===== src/rtl/mtimer_cmp_bank_if.sv =====
// Bus bundle for the machine-timer compare bank: 32-bit word-addressed
// register port plus the per-channel level interrupts.
interface mtimer_cmp_bank_if #(
  parameter int unsigned NCMP = 2
);
  logic            wr_en;
  logic            rd_en;
  logic [7:0]      addr;
  logic [31:0]     wdata;
  logic [31:0]     rdata;
  logic            rvalid;
  logic [NCMP-1:0] irq;

  // Bus master (core side): issues accesses, consumes read data and interrupts.
  modport master (
    output wr_en,
    output rd_en,
    output addr,
    output wdata,
    input  rdata,
    input  rvalid,
    input  irq
  );

  // Timer block side.
  modport slave (
    input  wr_en,
    input  rd_en,
    input  addr,
    input  wdata,
    output rdata,
    output rvalid,
    output irq
  );
endinterface


===== src/rtl/mtimer_cmp_bank.sv =====
// Machine timer with prescaler and NCMP compare channels.
// Word map: 0/1 mtime lo/hi, 2 CTRL {DIV at [8+:PRESC_W], EN at [0]},
// 3 IRQ_STAT (read-only), 4+2k/5+2k compare k lo/hi. Other words read 0.
// A compare lo write disarms the channel until its hi write, so a two-step
// 64-bit update cannot glitch the interrupt.
module mtimer_cmp_bank #(
  parameter int unsigned TIMER_W = 64,
  parameter int unsigned NCMP    = 2,
  parameter int unsigned PRESC_W = 8
) (
  input logic              clk,
  input logic              rst,
  mtimer_cmp_bank_if.slave bus
);

  localparam int unsigned HiW = TIMER_W - 32;

  // State
  logic [TIMER_W-1:0] r_mtime;
  logic [PRESC_W-1:0] r_presc;
  logic               r_en;
  logic [PRESC_W-1:0] r_div;
  logic [TIMER_W-1:0] r_cmp [NCMP];
  logic [NCMP-1:0]    r_arm;
  logic [NCMP-1:0]    r_irq;
  logic [31:0]        r_rdata;
  logic               r_rvalid;

  // Next-state / decode
  logic               w_wr_mtime_lo;
  logic               w_wr_mtime_hi;
  logic               w_wr_ctrl;
  logic [NCMP-1:0]    w_wr_cmp_lo;
  logic [NCMP-1:0]    w_wr_cmp_hi;
  logic               w_tick;
  logic [PRESC_W-1:0] w_presc_d;
  logic [TIMER_W-1:0] w_mtime_inc;
  logic [TIMER_W-1:0] w_mtime_d;
  logic [TIMER_W-1:0] w_cmp_d [NCMP];
  logic [NCMP-1:0]    w_arm_d;
  logic [NCMP-1:0]    w_irq_d;
  logic [31:0]        w_ctrl_word;
  logic [31:0]        w_rd_word;

  // Write address decode
  always_comb begin
    w_wr_mtime_lo = bus.wr_en && (bus.addr == 8'd0);
    w_wr_mtime_hi = bus.wr_en && (bus.addr == 8'd1);
    w_wr_ctrl     = bus.wr_en && (bus.addr == 8'd2);
    for (int k = 0; k < NCMP; k++) begin
      w_wr_cmp_lo[k] = bus.wr_en && (bus.addr == 8'(4 + 2 * k));
      w_wr_cmp_hi[k] = bus.wr_en && (bus.addr == 8'(5 + 2 * k));
    end
  end

  assign w_tick = r_en && (r_presc == r_div);

  // Prescaler: any mtime or CTRL write restarts the divide period
  always_comb begin
    w_presc_d = r_presc;
    if (w_wr_mtime_lo || w_wr_mtime_hi || w_wr_ctrl) begin
      w_presc_d = '0;
    end else if (r_en) begin
      w_presc_d = w_tick ? '0 : r_presc + PRESC_W'(1);
    end
  end

  // mtime: a half-word write wins over the tick, so no carry leaks across halves
  always_comb begin
    w_mtime_inc = r_mtime + TIMER_W'(1);
    w_mtime_d   = r_mtime;
    if (w_wr_mtime_lo) begin
      w_mtime_d[31:0] = bus.wdata;
    end else if (w_wr_mtime_hi) begin
      w_mtime_d[TIMER_W-1:32] = bus.wdata[HiW-1:0];
    end else if (w_tick) begin
      w_mtime_d = w_mtime_inc;
    end
  end

  // Compare registers, arm flags and interrupt levels (from pre-update values)
  always_comb begin
    for (int k = 0; k < NCMP; k++) begin
      w_cmp_d[k] = r_cmp[k];
      w_arm_d[k] = r_arm[k];
      if (w_wr_cmp_lo[k]) begin
        w_cmp_d[k][31:0] = bus.wdata;
        w_arm_d[k]       = 1'b0;
      end
      if (w_wr_cmp_hi[k]) begin
        w_cmp_d[k][TIMER_W-1:32] = bus.wdata[HiW-1:0];
        w_arm_d[k]               = 1'b1;
      end
      w_irq_d[k] = r_arm[k] && (r_mtime >= r_cmp[k]);
    end
  end

  // Read data mux over current register values
  always_comb begin
    w_ctrl_word                = '0;
    w_ctrl_word[0]             = r_en;
    w_ctrl_word[8 +: PRESC_W]  = r_div;
    w_rd_word                  = '0;
    case (bus.addr)
      8'd0:    w_rd_word = r_mtime[31:0];
      8'd1:    w_rd_word[HiW-1:0] = r_mtime[TIMER_W-1:32];
      8'd2:    w_rd_word = w_ctrl_word;
      8'd3:    w_rd_word[NCMP-1:0] = r_irq;
      default: ;
    endcase
    for (int k = 0; k < NCMP; k++) begin
      if (bus.addr == 8'(4 + 2 * k)) begin
        w_rd_word = r_cmp[k][31:0];
      end
      if (bus.addr == 8'(5 + 2 * k)) begin
        w_rd_word          = '0;
        w_rd_word[HiW-1:0] = r_cmp[k][TIMER_W-1:32];
      end
    end
  end

  // Timer and prescaler state
  always_ff @(posedge clk or posedge rst) begin
    if (rst) begin
      r_mtime <= '0;
      r_presc <= '0;
    end else begin
      r_mtime <= w_mtime_d;
      r_presc <= w_presc_d;
    end
  end

  // Control register; EN comes out of reset set so the timer runs by default
  always_ff @(posedge clk or posedge rst) begin
    if (rst) begin
      r_en  <= 1'b1;
      r_div <= '0;
    end else if (w_wr_ctrl) begin
      r_en  <= bus.wdata[0];
      r_div <= bus.wdata[8 +: PRESC_W];
    end
  end

  // Compare channels; all-ones reset keeps interrupts quiet until programmed
  always_ff @(posedge clk or posedge rst) begin
    if (rst) begin
      for (int k = 0; k < NCMP; k++) begin
        r_cmp[k] <= '1;
      end
      r_arm <= '1;
      r_irq <= '0;
    end else begin
      for (int k = 0; k < NCMP; k++) begin
        r_cmp[k] <= w_cmp_d[k];
      end
      r_arm <= w_arm_d;
      r_irq <= w_irq_d;
    end
  end

  // Registered read port; rdata holds between reads
  always_ff @(posedge clk or posedge rst) begin
    if (rst) begin
      r_rdata  <= '0;
      r_rvalid <= 1'b0;
    end else begin
      r_rvalid <= bus.rd_en;
      if (bus.rd_en) begin
        r_rdata <= w_rd_word;
      end
    end
  end

  assign bus.rdata  = r_rdata;
  assign bus.rvalid = r_rvalid;
  assign bus.irq    = r_irq;

endmodule


===== src/flat_wrapper.sv =====
// flat-port wrapper written by rule: the top's interface ports become plain ports
module mtimer_cmp_bank_flat 
#(
  parameter int unsigned TIMER_W = 64,
  parameter int unsigned NCMP    = 2,
  parameter int unsigned PRESC_W = 8
)
  (clk, rst, bus_wr_en, bus_rd_en, bus_addr, bus_wdata, bus_rdata, bus_rvalid, bus_irq);
  mtimer_cmp_bank_if #(.NCMP(NCMP)) bus_i ();
  input logic clk;
  input logic rst;
  input wire logic [$bits(bus_i.wr_en)-1:0] bus_wr_en;
  input wire logic [$bits(bus_i.rd_en)-1:0] bus_rd_en;
  input wire logic [$bits(bus_i.addr)-1:0] bus_addr;
  input wire logic [$bits(bus_i.wdata)-1:0] bus_wdata;
  output wire logic [$bits(bus_i.rdata)-1:0] bus_rdata;
  output wire logic [$bits(bus_i.rvalid)-1:0] bus_rvalid;
  output wire logic [$bits(bus_i.irq)-1:0] bus_irq;
  assign bus_i.wr_en = bus_wr_en;
  assign bus_i.rd_en = bus_rd_en;
  assign bus_i.addr = bus_addr;
  assign bus_i.wdata = bus_wdata;
  assign bus_rdata = bus_i.rdata;
  assign bus_rvalid = bus_i.rvalid;
  assign bus_irq = bus_i.irq;
  mtimer_cmp_bank #(.TIMER_W(TIMER_W), .NCMP(NCMP), .PRESC_W(PRESC_W)) u_core (.clk(clk), .rst(rst), .bus(bus_i));
endmodule

===== config.mk =====
export PLATFORM = ihp-sg13g2
export DESIGN_NAME = mtimer_cmp_bank_flat
export DESIGN_NICKNAME = d
export VERILOG_FILES = /design/src/rtl/mtimer_cmp_bank_if.sv /design/src/rtl/mtimer_cmp_bank.sv /design/src/flat_wrapper.sv
export SDC_FILE = /design/constraint.sdc
export NUM_CORES = 1
export LEC_CHECK = 0
export ABC_AREA = 1
export ABC_CLOCK_PERIOD_IN_PS = 16200
export BUFFER_PORTS_ARGS = -buffer_cell sg13g2_buf_4
export CAP_MARGIN = 20
export CORE_MARGIN = 25
export CORE_UTILIZATION = 45
export CTS_CLUSTER_SIZE = 6
export DETAILED_ROUTE_END_ITERATION = 6
export PLACE_DENSITY_LB_ADDON = 0.15
export SYNTH_ARGS = -nofsm -noshare
export SYNTH_HDL_FRONTEND = slang
export SYNTH_SLANG_ARGS = --single-unit

===== constraint.sdc =====
create_clock -name clk -period 16.2 [get_ports clk]
set_input_delay 3.24 -clock clk [delete_from_list [all_inputs] [get_ports clk]]
set_output_delay 3.24 -clock clk [all_outputs]
set_load 0.01 [all_outputs]

==> flow_summary.ini, run 1 <==
[die]
nWellTaps = 0
initial_core_util_pct = 45.99
coreArea_um2 = 57730
rows = 63
die_width_um = 292.9
die_h_um = 292.9
ioPinCount = 79
die_area_um2 = 85780

[drt]
drtPass1Iterations = 5
detailed_route_via_count = 14382
detailroute.wirelength.metal4_um = 3752
wirelength_um = 69550
wire_per_inst_um = 32.87
drc = 0
drt-initial-drc-count = 996
viasPerCell = 6.797
ant_nets = 0
metal2Wirelength_um = 33310
wl_metal3_um = 32270

[clock_tree]
cts-root-buf = buf_8
tritoncts_clock_tree = done
number_of_hold_buffers_added_after_cts = 0
clkTransAtPathRegs_ns = 0.03
cts_repair_resize_count = 0
skew_pair_late_insertion_delay_ns = 0.32
cts_setup_buffers = 0
clock_tree.htree_level_count = 3
clkSinkCount = 246
clock_path_buffers = 3
numCtsBuffers = 50

[yosys]
top_post_synthesis_cells_by_area = dfrbpq_1, o21ai_1, nand2_1, inv_1, a21oi_1
synth_top_area_share_pct = 45.40
compound_gate_portion_of_the_synthesized_area_pct = 21.64
synth_cells = 1991
synthDominantAreaCellType = dfrbpq_1
synth_fp_nets = 2035
ys_seq_area_share_pct = 45.40
synth.cell_area_um2 = 26550
synth_comb_area_leader = compound AO/OA/AOI/OAI gates
synth.cells.most_frequent = nand2_1, o21ai_1, inv_1
synth.lib_cells_used.distinct = 29
synthMostInstantiatedCell = nand2_1
synth.area.mux_share_pct = 0
yosys.area_share.xor_xnor_pct = 1.641
synth_area_per_cell_um2 = 13.33
synth-simple-area-share_pct = 20.47
postSynth.topFlopCell = dfrbpq_1
yosys_warnings = 1
yosys_register_bits = 246

[power]
power.total_mw = 1.997
worst_ir_drop_vdd_mv = 1.015
leakagePower_nw = 1898
p_per_area_nw_per_um2 = 66.78

[place]
io_buffers = 78
gp_congestion = 0.5024
place_ws_ns = 10.71
detailed_placer_s_ending_hpwl_um = 55060
place_area_um2 = 27510

[worst_setup_path]
required_time_at_the_endpoint_of_the_critical_path_ns = 16.39
critPathCaptureType = flip-flop
reg2regPathDepth = 19
worstSetupStartpointType = primary input
worst_ep_arrival_time_ns = 5.39
crit-reg2reg-launch = u_core.r_mtime[1]
r2r-end = u_core.r_mtime[62]
regToRegSetupSlack_ns = 11.67
path_class = primary input to flip-flop
timing.critical_path.fanout_max = 8

[final_layout]
design_area_um2 = 29900
finalCoreUtilization_pct = 51.80
antenna_cells = 0
drive_above_1_share_pct = 6.994
area_delta_synth_final_pct = 12.63
finalNetCount = 2155

[timing]
max-slew-margin-rel_pct = 76.80
fin_setup_tns_ns = 0
timing_worst_slew_pin_value_ns = 0.5817
slew_violations = 0
hold_viol_final = 0
layout_setup_ws_ns = 11.00
grt_setup_unrepaired = false
clock.fmax_ghz = 0.1923
min_period_over_period_pct = 32.09
max_fanout_violation_count = 0
skew_ns = 0.008208
min_period_ns = 5.199
finalSetupViolCount = 0

[global_route]
number_of_global_route_vias_before_repair = 14136
globalRoute.totalOverflow = 0
initial_antenna_violation_count = 0
grt_start_max_net_pins = 9
grt_first_pass_wirelength_um = 104200
gr-usage-all-layers_pct = 10.56

[run_status]
outcome = finished clean

[worst_hold_path]
class_of_the_worst_hold_path = flip-flop to flip-flop
holdCritStartpoint = u_core.r_cmp[66]
min_delay_worst_endpoint = u_core.r_cmp[66]
min_path_cells = 2

[job]
drv_cap = 0
flip-flops by register name, summed over array words and instances (netlist names):
signal and cells:
u_core.r_mtime 64, u_core.bus.rdata 32, u_core.r_cmp 128, u_core.bus.rvalid 1, u_core.r_arm 2, u_core.r_presc 8
u_core.bus.irq 2, u_core.r_div 8, u_core.r_en 1
cells by family after synthesis:
group	Yosys count
AND/OR/NAND/NOR	675
AO/OA/AOI/OAI	581
flip-flops	246
XOR/XNOR	30
buffers and inverters	459
per-stage QoR:
| stage | hold slack (ns) | cells |
|---|---|---|
| floorplan | 0.2264 | 1991 |
| global placement | 0.2790 | 2059 |
| detailed placement | 0.2817 | 2059 |
| CTS | 0.2894 | 2116 |
| global route | 0.3034 | 2116 |
| finish | 0.2889 | 2116 |
critical path, cell delays in order:
cell and delay [ns]:
buf_4 0.06, nor4_1 0.15, nand2b_1 0.14, nor2_1 0.23
nand2_1 0.26, nor2_1 0.12, inv_1 0.16, nand2_1 0.07
nand2_1 0.13, inv_1 0.17, buf_1 0.24, buf_1 0.24
o21ai_1 0.08, o21ai_1 0.10
placed cells by master, fill, tap and decap left out, types with 21 or more instances in the layout:
| cell | count |
|---|---|
| nand4_1 | 24 |
| a22oi_1 | 83 |
| inv_1 | 303 |
| nor2_1 | 139 |
| o21ai_1 | 317 |
| buf_4 | 78 |
| buf_16 | 48 |
| a21oi_1 | 119 |
| nand2_1 | 345 |
| nor4_1 | 21 |
| a221oi_1 | 56 |
| nand3_1 | 43 |
| dfrbpq_1 | 246 |
| xnor2_1 | 25 |
| buf_1 | 146 |
| nor3_1 | 36 |
metal layers:
layer | global-route usage [%] | share of wire, %
Metal2 | 24.96 | 48
Metal3 | 17.57 | 46
Metal4 | 0.3873 | 5.4
Metal5 | 0.06836 | 0.32
worst max-delay path by stage:
stage                     slack (ns)         from            endpoint  cells after the start
final                          11.00  bus_addr[6]  u_core.r_mtime[12]                     14
after global routing           10.80  bus_addr[6]  u_core.r_mtime[12]                     14
after CTS                      11.06  bus_addr[6]  u_core.r_mtime[12]                     14
after detailed placement       10.71  bus_addr[6]  u_core.r_mtime[12]                     14
after global placement         10.80  bus_addr[6]  u_core.r_mtime[12]                     14
after floorplan                 8.59          rst   u_core.bus.irq[0]                      1
layout make-up:
cell class | instances | area [um2]
sequential | 246 | 12050
multi-input combinational | 1286 | 11620
timing repair buffer | 224 | 2192
clock buffer | 57 | 2390
fill | 3367 | 27830
inverter | 303 | 1649
where the power goes:
part | internal, mW | total [mW] | switching (mW)
sequential | 0.930 | 1.01 | 0.0756
combinational | 0.114 | 0.307 | 0.193
clock | 0.468 | 0.684 | 0.215
No activity file was read; power rests on OpenSTA's default activity.
==> run 2: changes to the inputs <==
Settings changed: ABC_AREA 1 to 0, ABC_CLOCK_PERIOD_IN_PS 16200 to 5000.
Clock period 16.2 ns to 5 ns, I/O delays scaled along.
==> run 2 against run 1 <==
Non-clock buffer count grew 56. Largest power group unchanged. Die area grew 5.1%. Sequential share of layout area shrank 1.0 points. Clock skew is essentially flat. First-iteration DRC count grew 1.7%.
==> flow_summary.ini, run 2 <==
[final_layout]
finalNetCount = 2102
antenna_cells = 0
instances_no_fill = 2063
drive_above_1_share_pct = 7.077
fillCellCount = 3594
area_delta_synth_final_pct = 8.746
final_common_cell = o21ai_1
design_area_um2 = 30660
layout.cells.most_common_list = o21ai_1, dfrbpq_1, nand2_1
max_flop_register = u_core.r_cmp
number_of_flip_flops_in_the_largest_register = 128

[global_route]
globalRoute.totalOverflow = 0
grt_util_metal2_pct = 23.35
grt_use_metal4_pct = 0.1716
grt_first_pass_wirelength_um = 104600
busiest_layer_in_global_routing = Metal2
grt.metal3_usage_pct = 17.21
gr-usage-all-layers_pct = 10.04
grt_start_max_net_pins = 9
number_of_global_route_vias_before_repair = 14256
initial_antenna_violation_count = 0

[power]
cellInternalPower_mw = 4.533
clockPowerShare_pct = 38.8
worst_ir_drop_vdd_mv = 4.586
net_switching_power_mw = 1.142
seq_power_share_pct = 51.8
power.share.combinational_pct = 9.4
p_per_area_nw_per_um2 = 185.2
switching_share_pct = 20.11
leakagePower_nw = 2088

[run_status]
outcome = finished clean

[worst_setup_path]
required_time_at_the_endpoint_of_the_critical_path_ns = 5.19
critPathCaptureType = flip-flop
worstSetupStartpointType = primary input
timing.critical_path.fanout_max = 8
path_class = primary input to flip-flop
worst_ep_arrival_time_ns = 3.09

[clock_tree]
clock_path_buffers = 3
clkTransAtPathRegs_ns = 0.02
number_of_hold_buffers_added_after_cts = 0
numCtsBuffers = 50
skew_pair_late_insertion_delay_ns = 0.32
cts-root-buf = buf_8
tritoncts_clock_tree = done
clkSinkCount = 246
clock_tree.htree_level_count = 3
cts_setup_buffers = 0
cts_repair_resize_count = 0

[drt]
detailed_route_via_count = 14425
wire_per_inst_um = 33.60
drt-initial-drc-count = 1013
ant_nets = 0
drc = 0
viasPerCell = 6.992
drtPass1Iterations = 5
wirelength_um = 69320

[yosys]
top_post_synthesis_cells_by_area = dfrbpq_1, o21ai_1, buf_1, nand2_1, nor2_1
synth_cells = 2029
synthMostInstantiatedCell = o21ai_1
synth_fp_nets = 2073
synth_top_area_share_pct = 42.75
synthDominantAreaCellType = dfrbpq_1
ys_seq_area_share_pct = 42.75
postSynth.topFlopCell = dfrbpq_1
synth.cell_area_um2 = 28190
yosys_register_bits = 246
synth_area_per_cell_um2 = 13.89
yosys_warnings = 1
synth.lib_cells_used.distinct = 34
synth.cells.most_frequent = o21ai_1, buf_1, dfrbpq_1

[timing]
timing_worst_slew_pin_value_ns = 0.6283
min_period_over_period_pct = 57.84
fin_setup_tns_ns = 0
skew_ns = 0.008368
clock.fmax_ghz = 0.3458
max-slew-margin-rel_pct = 74.94
grt_setup_unrepaired = false
layout_setup_ws_ns = 2.108
min_period_ns = 2.892
slew_violations = 0
finalSetupViolCount = 0
max_fanout_violation_count = 0
hold_viol_final = 0

[die]
initial_core_util_pct = 45.97
die_width_um = 300.3
coreArea_um2 = 61330
die_h_um = 300.3
nWellTaps = 0
die_area_um2 = 90180
rows = 65
ioPinCount = 79

[place]
place_ws_ns = 1.841
io_buffers = 78
dp.cells = 2006
place_area_um2 = 28270
detailed_placer_s_ending_hpwl_um = 54770
gp_congestion = 0.5064

[worst_hold_path]
class_of_the_worst_hold_path = flip-flop to flip-flop

[job]
drv_cap = 0
[run 2: cell count changes in the layout (fill, tap and decap cells not counted), sizes merged, moves of 23 or more]
| cell | delta |
|---|---|
| a21oi | +42 |
| a221oi | -36 |
| and2 | +34 |
| buf | +56 |
| inv | -242 |
| nand2 | -126 |
| nor2 | +77 |
| nor4 | +26 |
| or2 | +28 |
| xor2 | +23 |
[run 2: routing by layer]
metal	part of all wire [%]	wire [um]
Metal3	48	33140
Metal4	3.9	2721
Metal2	48	33460
Metal5	0	0
[run 2: logic make-up after synthesis]
family / Yosys count / synth area share [%]
AO/OA/AOI/OAI: 589 / 20.16
buffers and inverters: 364 / 10.14
XOR/XNOR: 67 / 3.450
multiplexers: 12 / 0.7724
flip-flops: 246 / 42.75
AND/OR/NAND/NOR: 751 / 22.73
[run 2: final cells by class]
class | count | area, um2 | share of cell area (%)
timing repair buffer | 280 | 2600 | 8.481
inverter | 61 | 333.9 | 1.089
multi-input combinational | 1419 | 13280 | 43.33
clock buffer | 57 | 2390 | 7.794
sequential | 246 | 12050 | 39.31
[run 2: path summary, 6_finish.rpt]
check	from	depth (start not counted)	slack, ns	end
max	bus_addr[6]	10	2.11	u_core.r_mtime[53]
min	u_core.bus.rdata[5]	2	0.29	u_core.bus.rdata[5]
max reg2reg	u_core.r_mtime[2]	8	2.31	u_core.r_mtime[63]
min reg2reg	u_core.bus.rdata[5]	2	0.29	u_core.bus.rdata[5]
max in group asynchronous	rst	7	2.72	u_core.r_cmp[83]
min in group asynchronous	rst	2	0.97	u_core.r_cmp[68]
[run 2: through the flow]
stage,hold slack (ns),utilization [%],power (mW)
floorplan,0.2713,-,3.356
global placement,0.2893,46.09,3.475
detailed placement,0.2909,46.09,3.485
CTS,0.2992,49.99,5.681
global route,0.3111,49.99,5.842
finish,0.2949,49.99,5.677
[run 2: power by group through the flow]
stage | combinational (mW) | sequential (mW) | clock (mW)
after global routing | 0.596 | 2.96 | 2.29
final | 0.534 | 2.94 | 2.20
after floorplan | 0.463 | 2.89 | 0
after global placement | 0.517 | 2.96 | 0
after CTS | 0.530 | 2.94 | 2.21
after detailed placement | 0.527 | 2.96 | 0
[run 2: critical path, stage by stage]
cell and delay, ns:
buf_4 0.06, or4_1 0.25, nor3_1 0.28, nand3_1 0.40, a21oi_1 0.32, buf_1 0.23, buf_1 0.19, buf_1 0.20
a21oi_1 0.10, a21oi_1 0.07
==> run 3: changes to the inputs <==
Settings changed: ABC_CLOCK_PERIOD_IN_PS 5000 to 2800.
Clock period 5 ns to 2.8 ns, I/O delays scaled along.
==> run 3 against run 2 <==
Worst hold slack improved by 0.0021 ns. Flip-flop and latch count unchanged. Global-route usage increased by 0.069 points. Sequential power increased by 78%. Via count increased by 1.3%. Cell count increased by 1.7%. Die area unchanged. Critical path depth decreased by 2. Total power increased by 79%. Clock skew increased by 0.0055 ns. Clock-buffer cell count unchanged. Largest power group unchanged.
==> flow_summary.ini, run 3 (same netlist as run 2, synthesis figures left out) <==
[run_status]
outcome = finished clean

[drt]
wire_per_inst_um = 33.69
detailroute.wirelength.metal4_um = 2631
detailed_route_via_count = 14606
wl_metal3_um = 32360
drc = 0
drtPass1Iterations = 5
wirelength_um = 70680
metal2Wirelength_um = 35450
viasPerCell = 6.962
drt-initial-drc-count = 1151
ant_nets = 0
top_layer = Metal5

[global_route]
grt_first_pass_wirelength_um = 104800
gr-usage-all-layers_pct = 10.11
grt_start_max_net_pins = 9
globalRoute.totalOverflow = 0
number_of_global_route_vias_before_repair = 14155
initial_antenna_violation_count = 0

[timing]
finalSetupViolCount = 0
min_period_ns = 2.385
clock.fmax_ghz = 0.4193
timing_worst_slew_pin_value_ns = 0.4713
fin_setup_tns_ns = 0
max_fanout_violation_count = 0
hold_viol_final = 0
min_period_over_period_pct = 85.18
max-slew-margin-rel_pct = 81.20
skew_ns = 0.01384
slew_violations = 0
grt_setup_unrepaired = false

[clock_tree]
cts_setup_buffers = 0
clock_tree.htree_level_count = 3
numCtsBuffers = 50
cts-root-buf = buf_8
number_of_hold_buffers_added_after_cts = 0
clkTransAtPathRegs_ns = 0.02
skew_pair_late_insertion_delay_ns = 0.33
cts_repair_resize_count = 0
tritoncts_clock_tree = done
clkSinkCount = 246
clock_path_buffers = 3

[worst_hold_path]
holdCritStartpoint = u_core.bus.rdata[10]
min_path_cells = 2
min_delay_worst_endpoint = u_core.bus.rdata[10]
class_of_the_worst_hold_path = flip-flop to flip-flop

[final_layout]
multiInputGateArea_um2 = 13280
area_delta_synth_final_pct = 9.834
number_of_flip_flops_in_the_largest_register = 128
final_common_cell = o21ai_1
antenna_cells = 0
layout.cells.most_common_list = o21ai_1, dfrbpq_1, nand2_1
finalCoreUtilization_pct = 50.49
drive_above_1_share_pct = 7.722
finalNetCount = 2137
max_flop_register = u_core.r_cmp
final-seq-area_um2 = 12050
fillCellCount = 3595

[worst_setup_path]
path_class = flip-flop to flip-flop
reg2regPathDepth = 8
required_time_at_the_endpoint_of_the_critical_path_ns = 2.99
regToRegSetupSlack_ns = 0.41
critPathCaptureType = flip-flop
worstSetupStartpointType = flip-flop
crit-reg2reg-launch = u_core.r_mtime[13]
timing.critical_path.fanout_max = 8
worst_ep_arrival_time_ns = 2.58
r2r-end = u_core.r_mtime[56]

[die]
rows = 65
initial_core_util_pct = 45.97
die_h_um = 300.3
coreArea_um2 = 61330
nWellTaps = 0
die_area_um2 = 90180
ioPinCount = 79
die_width_um = 300.3

[power]
p_per_area_nw_per_um2 = 328.3
leakagePower_nw = 2071
worst_ir_drop_vdd_mv = 18.44

[place]
gp_congestion = 0.4934
detailed_placer_s_ending_hpwl_um = 55920
io_buffers = 78

[job]
drv_cap = 0
==> run 3: cell types whose count changed in the layout (fill, tap and decap cells not counted) <==
cell,previous run,this run
buf_8,9,10
buf_2,1,15
inv_2,1,0
buf_4,78,79
inv_4,0,1
buf_1,201,220
==> run 3: worst max-delay path: stages, from the launching register on <==
cell      delay, ns
dfrbpq_1       0.26
nand4_1        0.30
nor4_2         0.24
and4_1         0.33
and4_2         0.30
and4_1         0.28
nand4_1        0.24
a21oi_1        0.22
o21ai_1        0.09
==> run 3: final cells by class <==
cell class                 instances  share of cell area, %
clock buffer                      57                  7.717
sequential                       246                  38.92
timing repair buffer             315                  9.375
inverter                          61                  1.090
multi-input combinational       1419                  42.90
==> run 3: worst max-delay path by stage <==
stage,depth (start not counted),slack (ns),to,from
3_3_place_gp,11,0.25,u_core.r_mtime[54],bus_addr[6]
5_1_grt,8,0.29,u_core.r_mtime[56],u_core.r_mtime[2]
2_1_floorplan,12,0.87,u_core.r_mtime[63],u_core.r_mtime[13]
6_report,8,0.41,u_core.r_mtime[56],u_core.r_mtime[13]
4_1_cts,8,0.46,u_core.r_mtime[56],u_core.r_mtime[13]
3_5_place_dp,11,0.16,u_core.r_mtime[54],bus_addr[6]
==> run 3: stage by stage <==
step	hold WS [ns]	instances	setup slack [ns]	cell area (um2)	power (mW)
global placement	0.2878	2041	0.2473	28580	6.226
CTS	0.2976	2098	0.4596	30960	10.18
detailed placement	0.2906	2041	0.1634	28580	6.249
finish	0.2971	2098	0.4149	30960	10.17
global route	0.3097	2098	0.2941	30960	10.46
floorplan	0.2713	2029	0.8735	28200	5.977
==> run 3: layer usage <==
metal   GRT usage (%)  vias to the layer above
Metal1              -                     7188
Metal2          24.29                     6947
Metal3          16.68                      455
Metal4         0.1144                       16
Metal5        0.08033                        -
==> run 3: power breakdown <==
group,total (mW),internal (mW),switching [mW]
Clock,3.94,2.71,1.23
Sequential,5.24,5.04,0.199
Combinational,0.984,0.370,0.614
